==> src/rtl/multicycle_cu_if.sv <==
// Control-unit bundle between the multicycle_cu FSM and the datapath/memory side.
// MULTICYCLE_CU_STALL_EN adds the stall input.
interface multicycle_cu_if #(
    parameter int unsigned OPW = 3
);
    logic [OPW-1:0] opcode;
    logic           mem_ready;
`ifdef MULTICYCLE_CU_STALL_EN
    logic           stall;
`endif
    logic           mem_read;
    logic           mem_write;
    logic           i_or_d;
    logic           ir_write;
    logic           pc_write;
    logic           pc_write_cond;
    logic [1:0]     pc_src;
    logic           alu_src_a;
    logic [1:0]     alu_src_b;
    logic [1:0]     alu_op;
    logic           ext_op;
    logic           reg_dest;
    logic           reg_write;
    logic           mem_to_reg;
    logic           instr_done;
    logic           illegal;

    modport master (
`ifdef MULTICYCLE_CU_STALL_EN
        input  stall,
`endif
        input  opcode, mem_ready,
        output mem_read, mem_write, i_or_d, ir_write, pc_write, pc_write_cond,
               pc_src, alu_src_a, alu_src_b, alu_op, ext_op, reg_dest,
               reg_write, mem_to_reg, instr_done, illegal
    );

    modport slave (
`ifdef MULTICYCLE_CU_STALL_EN
        output stall,
`endif
        output opcode, mem_ready,
        input  mem_read, mem_write, i_or_d, ir_write, pc_write, pc_write_cond,
               pc_src, alu_src_a, alu_src_b, alu_op, ext_op, reg_dest,
               reg_write, mem_to_reg, instr_done, illegal
    );
endinterface

==> src/rtl/multicycle_cu.sv <==
// Multi-cycle control unit: FETCH/DECODE/EXECUTE/MEMORY/WRITEBACK sequencer for a
// shared-memory datapath. MULTICYCLE_CU_STALL_EN adds a state-holding stall input.
module multicycle_cu #(
    parameter int unsigned OPW      = 3,
    parameter int unsigned OP_RTYPE = 0,
    parameter int unsigned OP_ADDI  = 1,
    parameter int unsigned OP_SW    = 2,
    parameter int unsigned OP_LW    = 4,
    parameter int unsigned OP_BEQ   = 6,
    parameter int unsigned OP_JMP   = 7
) (
    input  logic             clk,
    input  logic             rst,
    multicycle_cu_if.master  cu
);

    typedef enum logic [3:0] {
        S_FETCH  = 4'd0,
        S_DECODE = 4'd1,
        S_MEMADR = 4'd2,
        S_MEMRD  = 4'd3,
        S_MEMWB  = 4'd4,
        S_MEMWR  = 4'd5,
        S_EXEC_R = 4'd6,
        S_EXEC_I = 4'd7,
        S_ALUWB  = 4'd8,
        S_BRANCH = 4'd9,
        S_JUMP   = 4'd10
    } state_t;

    typedef struct packed {
        logic       mem_read;
        logic       mem_write;
        logic       i_or_d;
        logic       pc_write;
        logic       pc_write_cond;
        logic [1:0] pc_src;
        logic       alu_src_a;
        logic [1:0] alu_src_b;
        logic [1:0] alu_op;
        logic       ext_op;
        logic       reg_dest;
        logic       reg_write;
        logic       mem_to_reg;
        logic       instr_done;
        logic       in_fetch;
        logic       in_decode;
        logic       in_memwr;
    } ctl_t;

    state_t state;
    state_t state_n;
    ctl_t   ctl_q;
    logic   rtype_q;
    logic   rtype_n;
    logic   lw_q;
    logic   lw_n;
    logic   stall_c;
    logic   take_c;
    logic   legal_c;
    logic   live_c;
    logic   run_c;

`ifdef MULTICYCLE_CU_STALL_EN
    assign stall_c = cu.stall;
`else
    assign stall_c = 1'b0;
`endif

    assign legal_c = (cu.opcode == OPW'(OP_RTYPE)) || (cu.opcode == OPW'(OP_ADDI)) ||
                     (cu.opcode == OPW'(OP_SW))    || (cu.opcode == OPW'(OP_LW))   ||
                     (cu.opcode == OPW'(OP_BEQ))   || (cu.opcode == OPW'(OP_JMP));

    // Successor state ignoring stall.
    function automatic state_t next_state(state_t s, logic [OPW-1:0] op, logic ready,
                                          logic lw);
        state_t n;
        n = S_FETCH;
        case (s)
            S_FETCH:  n = ready ? S_DECODE : S_FETCH;
            S_DECODE: begin
                if (op == OPW'(OP_LW) || op == OPW'(OP_SW)) n = S_MEMADR;
                else if (op == OPW'(OP_RTYPE))              n = S_EXEC_R;
                else if (op == OPW'(OP_ADDI))               n = S_EXEC_I;
                else if (op == OPW'(OP_BEQ))                n = S_BRANCH;
                else if (op == OPW'(OP_JMP))                n = S_JUMP;
                else                                        n = S_FETCH;
            end
            S_MEMADR: n = lw ? S_MEMRD : S_MEMWR;
            S_MEMRD:  n = ready ? S_MEMWB : S_MEMRD;
            S_MEMWR:  n = ready ? S_FETCH : S_MEMWR;
            S_EXEC_R: n = S_ALUWB;
            S_EXEC_I: n = S_ALUWB;
            default:  n = S_FETCH;
        endcase
        return n;
    endfunction

    // Moore control word of a state; rtype selects the ALUWB destination register.
    function automatic ctl_t decode(state_t s, logic rtype);
        ctl_t c;
        c = '0;
        case (s)
            S_FETCH: begin
                c.mem_read  = 1'b1;
                c.alu_src_b = 2'd1;
                c.in_fetch  = 1'b1;
            end
            S_DECODE: begin
                c.alu_src_b = 2'd2;
                c.ext_op    = 1'b1;
                c.in_decode = 1'b1;
            end
            S_MEMADR: begin
                c.alu_src_a = 1'b1;
                c.alu_src_b = 2'd2;
                c.ext_op    = 1'b1;
            end
            S_MEMRD: begin
                c.mem_read = 1'b1;
                c.i_or_d   = 1'b1;
            end
            S_MEMWB: begin
                c.reg_write  = 1'b1;
                c.mem_to_reg = 1'b1;
                c.instr_done = 1'b1;
            end
            S_MEMWR: begin
                c.mem_write = 1'b1;
                c.i_or_d    = 1'b1;
                c.in_memwr  = 1'b1;
            end
            S_EXEC_R: begin
                c.alu_src_a = 1'b1;
                c.alu_op    = 2'd2;
            end
            S_EXEC_I: begin
                c.alu_src_a = 1'b1;
                c.alu_src_b = 2'd2;
                c.ext_op    = 1'b1;
            end
            S_ALUWB: begin
                c.reg_write  = 1'b1;
                c.reg_dest   = rtype;
                c.instr_done = 1'b1;
            end
            S_BRANCH: begin
                c.alu_src_a     = 1'b1;
                c.alu_op        = 2'd1;
                c.pc_write_cond = 1'b1;
                c.pc_src        = 2'd1;
                c.instr_done    = 1'b1;
            end
            S_JUMP: begin
                c.pc_write   = 1'b1;
                c.pc_src     = 2'd2;
                c.instr_done = 1'b1;
            end
            default: c = '0;
        endcase
        return c;
    endfunction

    assign state_n = stall_c ? state : next_state(state, cu.opcode, cu.mem_ready, lw_q);
    assign take_c  = (state == S_DECODE) && !stall_c;
    assign rtype_n = take_c ? (cu.opcode == OPW'(OP_RTYPE)) : rtype_q;
    assign lw_n    = take_c ? (cu.opcode == OPW'(OP_LW))    : lw_q;

    // State, held instruction type and the control word of the state being entered.
    always_ff @(posedge clk or posedge rst) begin
        if (rst) begin
            state   <= S_FETCH;
            rtype_q <= 1'b0;
            lw_q    <= 1'b0;
            ctl_q   <= decode(S_FETCH, 1'b0);
        end else begin
            state   <= state_n;
            rtype_q <= rtype_n;
            lw_q    <= lw_n;
            ctl_q   <= decode(state_n, rtype_n);
        end
    end

    // Everything is silenced during reset; stall additionally masks requests and enables.
    assign live_c = ~rst;
    assign run_c  = live_c & ~stall_c;

    assign cu.mem_read      = ctl_q.mem_read & run_c;
    assign cu.mem_write     = ctl_q.mem_write & run_c;
    assign cu.i_or_d        = ctl_q.i_or_d & live_c;
    assign cu.ir_write      = ctl_q.in_fetch & cu.mem_ready & run_c;
    assign cu.pc_write      = (ctl_q.pc_write | (ctl_q.in_fetch & cu.mem_ready)) & run_c;
    assign cu.pc_write_cond = ctl_q.pc_write_cond & run_c;
    assign cu.pc_src        = ctl_q.pc_src & {2{live_c}};
    assign cu.alu_src_a     = ctl_q.alu_src_a & live_c;
    assign cu.alu_src_b     = ctl_q.alu_src_b & {2{live_c}};
    assign cu.alu_op        = ctl_q.alu_op & {2{live_c}};
    assign cu.ext_op        = ctl_q.ext_op & live_c;
    assign cu.reg_dest      = ctl_q.reg_dest & live_c;
    assign cu.reg_write     = ctl_q.reg_write & run_c;
    assign cu.mem_to_reg    = ctl_q.mem_to_reg & live_c;
    assign cu.instr_done    = (ctl_q.instr_done | (ctl_q.in_memwr & cu.mem_ready)) & run_c;
    assign cu.illegal       = ctl_q.in_decode & ~legal_c & run_c;

endmodule

==> src/flat_wrapper.sv <==
// flat-port wrapper written by rule: the top's interface ports become plain ports
module multicycle_cu_flat 
#(
    parameter int unsigned OPW      = 3,
    parameter int unsigned OP_RTYPE = 0,
    parameter int unsigned OP_ADDI  = 1,
    parameter int unsigned OP_SW    = 2,
    parameter int unsigned OP_LW    = 4,
    parameter int unsigned OP_BEQ   = 6,
    parameter int unsigned OP_JMP   = 7
)
  (clk, rst, cu_opcode, cu_mem_ready, cu_mem_read, cu_mem_write, cu_i_or_d, cu_ir_write, cu_pc_write, cu_pc_write_cond, cu_pc_src, cu_alu_src_a, cu_alu_src_b, cu_alu_op, cu_ext_op, cu_reg_dest, cu_reg_write, cu_mem_to_reg, cu_instr_done, cu_illegal);
  multicycle_cu_if #(.OPW(OPW)) cu_i ();
  input  logic clk;
  input  logic rst;
  input wire logic [$bits(cu_i.opcode)-1:0] cu_opcode;
  input wire logic [$bits(cu_i.mem_ready)-1:0] cu_mem_ready;
  output wire logic [$bits(cu_i.mem_read)-1:0] cu_mem_read;
  output wire logic [$bits(cu_i.mem_write)-1:0] cu_mem_write;
  output wire logic [$bits(cu_i.i_or_d)-1:0] cu_i_or_d;
  output wire logic [$bits(cu_i.ir_write)-1:0] cu_ir_write;
  output wire logic [$bits(cu_i.pc_write)-1:0] cu_pc_write;
  output wire logic [$bits(cu_i.pc_write_cond)-1:0] cu_pc_write_cond;
  output wire logic [$bits(cu_i.pc_src)-1:0] cu_pc_src;
  output wire logic [$bits(cu_i.alu_src_a)-1:0] cu_alu_src_a;
  output wire logic [$bits(cu_i.alu_src_b)-1:0] cu_alu_src_b;
  output wire logic [$bits(cu_i.alu_op)-1:0] cu_alu_op;
  output wire logic [$bits(cu_i.ext_op)-1:0] cu_ext_op;
  output wire logic [$bits(cu_i.reg_dest)-1:0] cu_reg_dest;
  output wire logic [$bits(cu_i.reg_write)-1:0] cu_reg_write;
  output wire logic [$bits(cu_i.mem_to_reg)-1:0] cu_mem_to_reg;
  output wire logic [$bits(cu_i.instr_done)-1:0] cu_instr_done;
  output wire logic [$bits(cu_i.illegal)-1:0] cu_illegal;
  assign cu_i.opcode = cu_opcode;
  assign cu_i.mem_ready = cu_mem_ready;
  assign cu_mem_read = cu_i.mem_read;
  assign cu_mem_write = cu_i.mem_write;
  assign cu_i_or_d = cu_i.i_or_d;
  assign cu_ir_write = cu_i.ir_write;
  assign cu_pc_write = cu_i.pc_write;
  assign cu_pc_write_cond = cu_i.pc_write_cond;
  assign cu_pc_src = cu_i.pc_src;
  assign cu_alu_src_a = cu_i.alu_src_a;
  assign cu_alu_src_b = cu_i.alu_src_b;
  assign cu_alu_op = cu_i.alu_op;
  assign cu_ext_op = cu_i.ext_op;
  assign cu_reg_dest = cu_i.reg_dest;
  assign cu_reg_write = cu_i.reg_write;
  assign cu_mem_to_reg = cu_i.mem_to_reg;
  assign cu_instr_done = cu_i.instr_done;
  assign cu_illegal = cu_i.illegal;
  multicycle_cu #(.OPW(OPW), .OP_RTYPE(OP_RTYPE), .OP_ADDI(OP_ADDI), .OP_SW(OP_SW), .OP_LW(OP_LW), .OP_BEQ(OP_BEQ), .OP_JMP(OP_JMP)) u_core (.clk(clk), .rst(rst), .cu(cu_i));
endmodule
==> config.mk <==
export PLATFORM = asap7
export DESIGN_NAME = multicycle_cu_flat
export DESIGN_NICKNAME = d
export VERILOG_FILES = /design/src/rtl/multicycle_cu_if.sv /design/src/rtl/multicycle_cu.sv /design/src/flat_wrapper.sv
export SDC_FILE = /design/constraint.sdc
export NUM_CORES = 1
export LEC_CHECK = 0
export BUFFER_PORTS_ARGS = -buffer_cell BUFx2_ASAP7_75t_R
export CAP_MARGIN = 10
export CORE_MARGIN = 1
export CORE_UTILIZATION = 34
export CORNER = BC
export CTS_CLUSTER_SIZE = 25
export DETAILED_ROUTE_END_ITERATION = 7
export PLACE_DENSITY_LB_ADDON = 0.05
export SYNTH_ARGS = -nofsm -noshare
export SYNTH_HDL_FRONTEND = slang
export SYNTH_SLANG_ARGS = --single-unit
==> constraint.sdc <==
# times in ps, capacitances in fF
create_clock -name clk -period 220 [get_ports clk]
set_input_delay 11 -clock clk [delete_from_list [all_inputs] [get_ports clk]]
set_output_delay 11 -clock clk [all_outputs]
set_load 5 [all_outputs]
=== After elaboration in Yosys (flattened, before gate mapping) ===
Cells that the tools add are included.

* Input port bits: 6
* Output and inout port bits: 19
* Logic and storage cells: 106
* Flip-flop bits (word level): 25

* Bitwise operators: 23
* Mux-type cells: 27
* Eq/ne operators: 21
* Reductions and logical operators: 16

{| class="wikitable"
|+ Operators with widths
! kind !! count
|-
| $eq 4x3->1 const B || 7
|-
| $pmux 4 s6 || 1
|-
| $mux 4 || 5
|-
| $and 1x1->1 || 16
|-
| $eq 4x2->1 const B || 4
|-
| $mux 1 || 15
|-
| $eq 4x4->1 const B || 3
|-
| $pmux 2 s2 || 3
|-
| $eq 3x3->1 const B || 3
|-
| $mux 3 || 3
|-
| $eq 4x1->1 const B || 2
|-
| $logic_not 4->1 || 2
|-
| $reduce_or 2->1 || 4
|-
| $reduce_or 4->1 || 2
|-
| $and 2x2->2 || 3
|-
| $logic_or 1x1->1 || 6
|-
| $eq 3x1->1 const B || 1
|-
| $eq 3x2->1 const B || 1
|-
| $logic_not 3->1 || 1
|-
| $reduce_or 3->1 || 1
|-
| $not 1->1 || 2
|-
| $or 1x1->1 || 2
|}

=== Longest topological paths before layout ===
Gate-level depths: netlist of run 1.

* Depth after elaboration: 10
* Mapped depth: 8
* Gate-level depth less buffers: 6

=== Least setup slack after synthesis of run 1 ===
Ideal clock, no wire load.

* Path kind: register to register
* From: reg u_core.state[0]
* To: reg u_core.ctl_q[11] (netlist name)
* Clock period less this slack: 181.5 ps
* Buffers on the path: 2
* Data arrival time: 166.7 ps
* Data required time: 205.2 ps
* Stages on the path, launching flop included: 9
* Slack: 38.5 ps
* Setup time: 14.8 ps
* Cells stage by stage: DFFASRHQNx1 > BUFx6f > INVx3 > AND4x1 > BUFx6f > OA21x2 > NOR3x2 > INVx5 > AO221x2

* Longest elaborated chain between the ends: 6
* Elaborated cells on any way between the ends: 15
* Classes of those cells: 9 x eq/ne; 2 x mux; 4 x reduce/logical

{| class="wikitable"
|+ RTL lines
! what !! RTL line !! RTL
|-
| start: declaration || multicycle_cu.sv:51 || <nowiki>state_t state;</nowiki>
|-
| start signal: assignment || multicycle_cu.sv:177 || <nowiki>state <= state_n;</nowiki>
|-
| $eq 4x3->1 || multicycle_cu.sv:79 || <nowiki>case (s)</nowiki>
|-
| $reduce_or 2->1 (no source line) || n/a ||
|-
| $pmux 4 s6 * || multicycle_cu.sv:79 ||
|-
| via u_core.state_n[0] || multicycle_cu.sv:52 || <nowiki>state_t state_n;</nowiki>
|-
| $eq 4x1->1 (tied with other cells) || multicycle_cu.sv:103 || <nowiki>case (s)</nowiki>
|-
| $reduce_or 3->1 (no source line) || n/a ||
|-
| $pmux 2 s2 * || multicycle_cu.sv:103 ||
|-
| end signal: assignment || multicycle_cu.sv:175 || <nowiki>ctl_q <= decode(S_FETCH, 1'b0);</nowiki>
|-
| end signal: assignment || multicycle_cu.sv:180 || <nowiki>ctl_q <= decode(state_n, rtype_n);</nowiki>
|-
| end: declaration || multicycle_cu.sv:53 || <nowiki>ctl_t ctl_q;</nowiki>
|}

The timed path passes the listed nets; every way through them passes the cells marked *.
A chain may end at the register's enable or synchronous reset.

=== Worst setup path in the final report of run 1 ===
* From: reg u_core.state[2]
* To: reg u_core.ctl_q[11] (netlist name)

Same word-level chain as after synthesis.

==> results of run 1 <==
==> sequential cells by signal (all words and copies together) (netlist names) <==
register / count
u_core.lw_q: 1
u_core.ctl_q: 14
u_core.rtype_q: 1
u_core.state: 4
==> metrics by stage <==
step	setup WS, ps	utilization	area, um2	power [mW]
floorplan	38.5	-	17.5	0.483
global placement	38.5	0.420	19.7	0.505
detailed placement	38.0	0.420	19.7	0.506
CTS	32.5	0.429	20.2	0.572
global route	26.7	0.431	20.3	0.589
finish	31.9	0.431	20.3	0.566
==> routing by layer <==
layer | track usage | up-vias | share of wire
M1 | - | 413 | -
M2 | 0.107 | 580 | 0.42
M3 | 0.0927 | 39 | 0.47
M4 | 0.0178 | 7 | 0.087
M5 | 0.0154 | 0 | 0.021
M6 | 0 | 0 | 0
M7 | 0 | - | 0
==> cell usage after synthesis <==
library cell / n / area, um2
AND4x1_ASAP7_75t_R: 2 / 0.204
BUFx3_ASAP7_75t_R: 3 / 0.262
BUFx2_ASAP7_75t_R: 5 / 0.365
NOR3x2_ASAP7_75t_R: 1 / 0.292
DFFASRHQNx1_ASAP7_75t_R: 20 / 7.58
AND5x2_ASAP7_75t_R: 1 / 0.292
INVx2_ASAP7_75t_R: 3 / 0.175
OAI21x1_ASAP7_75t_R: 1 / 0.117
INVx5_ASAP7_75t_R: 1 / 0.102
AND3x1_ASAP7_75t_R: 3 / 0.262
AOI21x1_ASAP7_75t_R: 1 / 0.117
OR4x2_ASAP7_75t_R: 1 / 0.117
AND4x2_ASAP7_75t_R: 2 / 0.233
AOI211x1_ASAP7_75t_R: 1 / 0.175
AO221x2_ASAP7_75t_R: 1 / 0.160
AO21x2_ASAP7_75t_R: 1 / 0.102
INVx3_ASAP7_75t_R: 1 / 0.0729
AO21x1_ASAP7_75t_R: 2 / 0.175
XOR2x2_ASAP7_75t_R: 1 / 0.160
OA211x2_ASAP7_75t_R: 1 / 0.117
OA21x2_ASAP7_75t_R: 7 / 0.714
OR5x1_ASAP7_75t_R: 1 / 0.117
TIEHIx1_ASAP7_75t_R: 1 / 0.0437
XNOR2x2_ASAP7_75t_R: 2 / 0.321
NOR2x1_ASAP7_75t_R: 16 / 1.40
AOI22x1_ASAP7_75t_R: 1 / 0.146
AO31x2_ASAP7_75t_R: 1 / 0.233
BUFx6f_ASAP7_75t_R: 4 / 0.583
INVx1_ASAP7_75t_R: 11 / 0.481
OR4x1_ASAP7_75t_R: 1 / 0.102
AND3x4_ASAP7_75t_R: 1 / 0.204
AND2x2_ASAP7_75t_R: 8 / 0.700
NAND2x1_ASAP7_75t_R: 6 / 0.525
==> final cells by class <==
| cell class | count | area (um2) |
|---|---|---|
| Fill cell | 255 | 26.8 |
| Sequential cell | 20 | 7.58 |
| Multi-Input combinational cell | 63 | 6.98 |
| Timing Repair Buffer | 30 | 2.23 |
| Tap cell | 50 | 1.46 |
| Tie cell | 20 | 0.875 |
| Inverter | 16 | 0.831 |
| Clock buffer | 3 | 0.219 |
| Clock inverter | 1 | 0.0729 |
==> path summary, 6_finish.rpt <==
path,end,cells past startpoint,from,slack (ps)
hold / removal,u_core.ctl_q[12]$_DFF_PP0_,3,cu_opcode[0],9
max in group asynchronous,u_core.ctl_q[10]$_DFF_PP1_,3,rst,160
min in group asynchronous,u_core.state[2]$_DFF_PP0_,3,rst,15
hold reg to reg,u_core.lw_q$_DFFE_PP0P_,1,u_core.lw_q$_DFFE_PP0P_,44
setup / recovery,u_core.ctl_q[11]$_DFF_PP0_,6,u_core.state[2]$_DFF_PP0_,32
setup reg to reg,u_core.ctl_q[11]$_DFF_PP0_,6,u_core.state[2]$_DFF_PP0_,32
==> power breakdown <==
part / switching [mW] / leakage, nW / total [mW] / internal [mW]
Combinational: 0.157 / 6.96 / 0.286 / 0.129
Sequential: 0.0364 / 2.11 / 0.214 / 0.178
Clock: 0.0447 / 0.179 / 0.0659 / 0.0212
Total: 0.239 / 9.25 / 0.566 / 0.328
==> layout by cell type (no fill, tap or decap), types with 2 or more instances in the layout <==
cell                     netlist  routed
AO21x1_ASAP7_75t_R             2       2
NOR2x1_ASAP7_75t_R            16      16
NAND2x1_ASAP7_75t_R            6       6
AND4x1_ASAP7_75t_R             2       2
AND4x2_ASAP7_75t_R             2       2
DFFASRHQNx1_ASAP7_75t_R       20      20
INVx3_ASAP7_75t_R              1       2
AND3x1_ASAP7_75t_R             3       3
AND2x2_ASAP7_75t_R             8       8
BUFx3_ASAP7_75t_R              3       3
OA21x2_ASAP7_75t_R             7       7
INVx2_ASAP7_75t_R              3       3
BUFx2_ASAP7_75t_R              5      30
INVx1_ASAP7_75t_R             11      11
XNOR2x2_ASAP7_75t_R            2       2
TIEHIx1_ASAP7_75t_R            1      20
==> worst register-to-register path, stage delays in order, from the launching register on <==
cell                     delay (ps)
DFFASRHQNx1_ASAP7_75t_R          64
INVx2_ASAP7_75t_R                14
AND4x2_ASAP7_75t_R               27
OA21x2_ASAP7_75t_R               22
NOR3x2_ASAP7_75t_R               17
INVx5_ASAP7_75t_R                 8
AO221x2_ASAP7_75t_R              23
==> what timing repair did <==
action,4_1_cts,5_1_grt
hold buffers,2,1
hold endpoints to repair,1,1
resized for setup,0,0
setup endpoints to repair,0,0
==> cells by family (layout without fill, tap and decap cells) <==
group / Yosys count / after routing
buffers and inverters: 28 / 50
XOR/XNOR: 3 / 3
AO/OA/AOI/OAI: 17 / 17
AND/OR/NAND/NOR: 43 / 43
flip-flops: 20 / 20
other: 1 / 20
==> impl_metrics.sql, run 1 <==
INSERT INTO impl_metrics (metric_group, metric, value, unit) VALUES
('setup_path', 'worst-path-buf-inv', '2', ''),
('detailed_routing', 'wire_length_on_m4', '25', 'um'),
('timing', 'fin_tns_setup', '0', 'ps'),
('global_route', 'wire_length_of_the_first_global_routing_pass', '467', 'um'),
('timing', 'final-hold-violation-count', '0', ''),
('synthesis', 'synth-simple-area-share', '0.267', ''),
('detailed_routing', 'm3RoutedLength', '134', 'um'),
('global_route', 'gr-usage-all-layers', '0.0477', ''),
('setup_path', 'crit_chain', 'INVx2, AND4x2, OA21x2, NOR3x2, INVx5, AO221x2', ''),
('detailed_routing', 'dr_total_vias', '1039', ''),
('run_status', 'status', 'complete, no violations', ''),
('job', 'maxCapViolCount', '0', ''),
('timing', 'final.hold.worst_slack', '9.31', 'ps'),
('timing', 'rsz0062_at_grt', 'no', ''),
('detailed_routing', 'routedWlPerCell', '1.41', 'um'),
('detailed_routing', 'post-route-drc-count', '0', ''),
('timing', 'final.min_clock_period', '188', 'ps'),
('power_and_ir_drop', 'p_leak', '9.25', 'nW'),
('synthesis', 'synthAdderAreaFrac', '0', ''),
('die', 'dieArea', '80.9', 'um2'),
('global_route', 'grt_max_degree', '21', ''),
('synthesis', 'synthDistinctLibCells', '33', ''),
('clock_network', 'clk_path_buf_depth', '2', ''),
('die', 'floorplan.io_pins', '25', ''),
('synthesis', 'synth_comb_area_leader', 'simple AND/OR/NAND/NOR gates', ''),
('synthesis', 'yosysWarningCount', '1', ''),
('clock_network', 'number_of_h_tree_levels', '1', ''),
('clock_network', 'clock_latency', '35', 'ps'),
('detailed_routing', 'route.antenna.remaining_nets', '0', ''),
('detailed_routing', 'routed_via_density', '5.12', ''),
('timing', 'max_slew_margin', '0.823', ''),
('placed_design', 'placement.io_buffers', '24', ''),
('synthesis', 'synth_area_per_cell', '0.149', 'um2'),
('power_and_ir_drop', 'power_density', '28000', 'nW/um2'),
('die', 'core', '47.0', 'um2'),
('die', 'chipWidth', '9.00', 'um'),
('clock_network', 'post-cts-setup-buffer-count', '0', ''),
('setup_path', 'timing.critical_path.fanout_max', '7', ''),
('synthesis', 'post_synth_inst_count', '112', ''),
('setup_path', 'setup.worst_path.end_class', 'register', ''),
('layout', 'layout-drive-gt1-share', '0.438', ''),
('layout', 'fin_cells', '203', ''),
('die', 'fp-row-count', '25', ''),
('setup_path', 'critPathLaunchType', 'register', ''),
('timing', 'skew', '3.15', 'ps'),
('power_and_ir_drop', 'peakVddDrop', '4.05', 'mV'),
('placed_design', 'gp_congestion', '0.483', ''),
('setup_path', 'worstPathRequired', '242', 'ps'),
('placed_design', 'place_hpwl', '230', 'um'),
('timing', 'final_worst_path_period_share', '0.855', ''),
('placed_design', 'placed_cells', '196', ''),
('timing', 'finalSetupViolations', '0', ''),
('synthesis', 'synth-seq-cells', '20', ''),
('setup_path', 'crit_family', 'flip-flops', ''),
('synthesis', 'yosys.area_share.xor_xnor', '0.0289', ''),
('clock_network', 'tritoncts', 'done', ''),
('detailed_routing', 'm2Wirelength', '121', 'um'),
('synthesis', 'post_synth_instance_area', '16.7', 'um2'),
('layout', 'fin_nets', '160', ''),
('setup_path', 'crit_slowest_cell', 'DFFASRHQNx1_ASAP7_75t_R', ''),
('die', 'floorplan.initialDensity', '0.354', ''),
('global_route', 'total_grt_overflow', '0', ''),
('layout', 'area_growth_syn_to_layout', '21.6', '%'),
('setup_path', 'crit_path_max_incr_delay', '64', 'ps'),
('synthesis', 'ys_seq_area_frac', '0.455', ''),
('setup_path', 'cp_data_arrival_time', '210', 'ps'),
('detailed_routing', 'detail_route.wirelength', '287', 'um'),
('hold_path', 'hp-class', 'primary input to register', ''),
('detailed_routing', 'drt_iter0_markers', '32', ''),
('clock_network', 'tritoncts_num_sinks', '20', ''),
('timing', 'highest_clock_rate', '5.32', 'GHz'),
('clock_network', 'cts_root_buffer', 'BUFx2_ASAP7_75t_R', ''),
('die', 'fp.dieH', '9.00', 'um'),
('detailed_routing', 'drtPass1Iterations', '2', ''),
('timing', 'slew_viol_final', '0', ''),
('layout', 'antenna-diode-count', '0', ''),
('global_route', 'vias_in_the_first_global_route', '963', ''),
('clock_network', 'cts_made_buffers', '3', ''),
('timing', 'worst_pin_slew', '56.6', 'ps'),
('clock_network', 'cts.reportedPaths.clkPinSlew', '27', 'ps'),
('setup_path', 'critical_path_class', 'register to register', ''),
('synthesis', 'synth_compound_area_frac', '0.123', '');
No activity file was read; power rests on OpenSTA's default activity.
==> run 2: changes to the inputs <==
CORE_MARGIN = unset   (was 1)
CTS_BUF_LIST = BUFx8_ASAP7_75t_R   (was unset)
==> run 2 against run 1 <==
Effect of this change:
- sequential cell count unchanged
- cell count down 1.5%
- count of clock-buffer cells in the layout unchanged
- utilization up 0.19 points
- register-to-register slack better by 3 ps
- first-iteration DRC count up 19%
- largest cell class unchanged
- largest power group unchanged
==> impl_metrics.sql, run 2 (same netlist as run 1, synthesis figures left out) <==
INSERT INTO impl_metrics (metric_group, metric, value, unit) VALUES
('clock_network', 'tritoncts_num_sinks', '20', ''),
('detailed_routing', 'dr_total_vias', '1029', ''),
('layout', 'layout_commonest_cell', 'BUFx2_ASAP7_75t_R', ''),
('timing', 'final.hold.worst_slack', '2.02', 'ps'),
('clock_network', 'cts_root_buffer', 'BUFx8_ASAP7_75t_R', ''),
('timing', 'finalSetupViolations', '0', ''),
('hold_path', 'hp-class', 'primary input to register', ''),
('timing', 'fin_tns_setup', '0', 'ps'),
('die', 'chipWidth', '9.00', 'um'),
('detailed_routing', 'route.antenna.remaining_nets', '0', ''),
('placed_design', 'detailedPlace.worstSlack', '38.0', 'ps'),
('layout', 'largest_register_ff_count', '14', ''),
('die', 'core', '47.0', 'um2'),
('timing', 'max_slew_margin', '0.823', ''),
('clock_network', 'cts_made_buffers', '3', ''),
('global_route', 'wire_length_of_the_first_global_routing_pass', '466', 'um'),
('global_route', 'total_grt_overflow', '0', ''),
('detailed_routing', 'detail_route.wirelength', '284', 'um'),
('timing', 'final_worst_path_period_share', '0.840', ''),
('timing', 'slew_viol_final', '0', ''),
('setup_path', 'worstPathRequired', '241', 'ps'),
('detailed_routing', 'wire_length_on_m4', '23', 'um'),
('power_and_ir_drop', 'power_density', '30000', 'nW/um2'),
('layout', 'area_growth_syn_to_layout', '22.2', '%'),
('detailed_routing', 'post-route-drc-count', '0', ''),
('detailed_routing', 'routed_via_density', '5.15', ''),
('clock_network', 'clock_latency', '34', 'ps'),
('placed_design', 'gp_congestion', '0.483', ''),
('job', 'maxCapViolCount', '0', ''),
('run_status', 'status', 'complete, no violations', ''),
('power_and_ir_drop', 'peakVddDrop', '4.74', 'mV'),
('clock_network', 'cts.reportedPaths.clkPinSlew', '12', 'ps'),
('setup_path', 'timing.critical_path.fanout_max', '7', ''),
('die', 'floorplan.io_pins', '25', ''),
('setup_path', 'setup.worst_path.end_class', 'register', ''),
('timing', 'worst_slack', '35.2', 'ps'),
('power_and_ir_drop', 'p_leak', '9.39', 'nW'),
('die', 'dieArea', '80.9', 'um2'),
('layout', 'antenna-diode-count', '0', ''),
('clock_network', 'tritoncts', 'done', ''),
('global_route', 'vias_in_the_first_global_route', '957', ''),
('die', 'fp-row-count', '25', ''),
('setup_path', 'critical_path_class', 'register to register', ''),
('layout', 'layout-drive-gt1-share', '0.427', ''),
('placed_design', 'place_hpwl', '230', 'um'),
('clock_network', 'cts-hold-fix-buffers', '0', ''),
('clock_network', 'number_of_instances_resized_during_post_cts_repair', '0', ''),
('setup_path', 'critPathLaunchType', 'register', ''),
('die', 'fp.dieH', '9.00', 'um'),
('detailed_routing', 'm3RoutedLength', '133', 'um'),
('timing', 'highest_clock_rate', '5.41', 'GHz'),
('global_route', 'grt_max_degree', '21', ''),
('timing', 'final.min_clock_period', '185', 'ps'),
('clock_network', 'number_of_h_tree_levels', '1', ''),
('timing', 'worst_pin_slew', '56.7', 'ps'),
('setup_path', 'cp_data_arrival_time', '205', 'ps'),
('die', 'floorplan.initialDensity', '0.354', ''),
('detailed_routing', 'drt_iter0_markers', '38', ''),
('timing', 'rsz0062_at_grt', 'no', ''),
('layout', 'reg_top3', 'u_core.ctl_q (14), u_core.state (4)', ''),
('detailed_routing', 'routedWlPerCell', '1.42', 'um'),
('layout', 'final_cell_mix', '24 x BUFx2_ASAP7_75t_R, 20 x DFFASRHQNx1_ASAP7_75t_R, 20 x TIEHIx1_ASAP7_75t_R, 16 x NOR2x1_ASAP7_75t_R, 11 x INVx1_ASAP7_75t_R', ''),
('layout', 'top_register', 'u_core.ctl_q', ''),
('placed_design', 'placement.io_buffers', '24', ''),
('timing', 'skew', '1.22', 'ps'),
('detailed_routing', 'drtPass1Iterations', '2', ''),
('global_route', 'gr-usage-all-layers', '0.0478', ''),
('clock_network', 'clk_path_buf_depth', '2', ''),
('layout', 'fin_nets', '157', ''),
('clock_network', 'post-cts-setup-buffer-count', '0', ''),
('timing', 'final-hold-violation-count', '0', ''),
('detailed_routing', 'm2Wirelength', '120', 'um');
## run 2: routing by layer
metal,vias up,part of all wire,GRT usage
M7,-,0,0
M6,0,0,0
M5,0,0.025,0.0170
M4,8,0.081,0.0168
M3,38,0.47,0.0923
M2,576,0.42,0.107
M1,407,-,-
## run 2: worst paths after layout
kind / depth (start not counted) / end / from / slack, ps
setup / recovery: 6 / u_core.ctl_q[11]$_DFF_PP0_ / u_core.state[2]$_DFF_PP0_ / 35
hold / removal: 3 / u_core.lw_q$_DFFE_PP0P_ / cu_opcode[1] / 2
setup reg to reg: 6 / u_core.ctl_q[11]$_DFF_PP0_ / u_core.state[2]$_DFF_PP0_ / 35
hold reg to reg: 1 / u_core.lw_q$_DFFE_PP0P_ / u_core.lw_q$_DFFE_PP0P_ / 43
max in group asynchronous: 3 / u_core.ctl_q[10]$_DFF_PP1_ / rst / 158
min in group asynchronous: 3 / u_core.ctl_q[1]$_DFF_PP0_ / rst / 20
## run 2: cell type report
| class | instances | area (um2) |
|---|---|---|
| Tie cell | 20 | 0.875 |
| Clock inverter | 1 | 0.0729 |
| Timing Repair Buffer | 27 | 2.01 |
| Tap cell | 50 | 1.46 |
| Multi-Input combinational cell | 63 | 6.98 |
| Fill cell | 255 | 26.7 |
| Clock buffer | 3 | 0.525 |
| Sequential cell | 20 | 7.58 |
| Inverter | 16 | 0.831 |
## run 2: report_power, final
part,leakage (nW),internal (mW),switching (mW)
sequential,2.11,0.179,0.0364
clock,0.506,0.0642,0.0461
combinational,6.77,0.128,0.157
total,9.39,0.371,0.240
## run 2: critical path, cell delays in order (launching register included)
cell and delay [ps]:
DFFASRHQNx1_ASAP7_75t_R 60, INVx2_ASAP7_75t_R 13, AND4x2_ASAP7_75t_R 27, OA21x2_ASAP7_75t_R 22
NOR3x2_ASAP7_75t_R 17, INVx5_ASAP7_75t_R 7, AO221x2_ASAP7_75t_R 23
## run 2: through the flow
step	instance area (um2)	total power [mW]	utilization	std cells
after floorplan	17.5	0.483	-	131
after global placement	19.7	0.505	0.420	196
after detailed placement	19.7	0.506	0.420	196
after CTS	20.3	0.617	0.433	200
after global routing	20.3	0.633	0.433	200
final	20.3	0.611	0.433	200
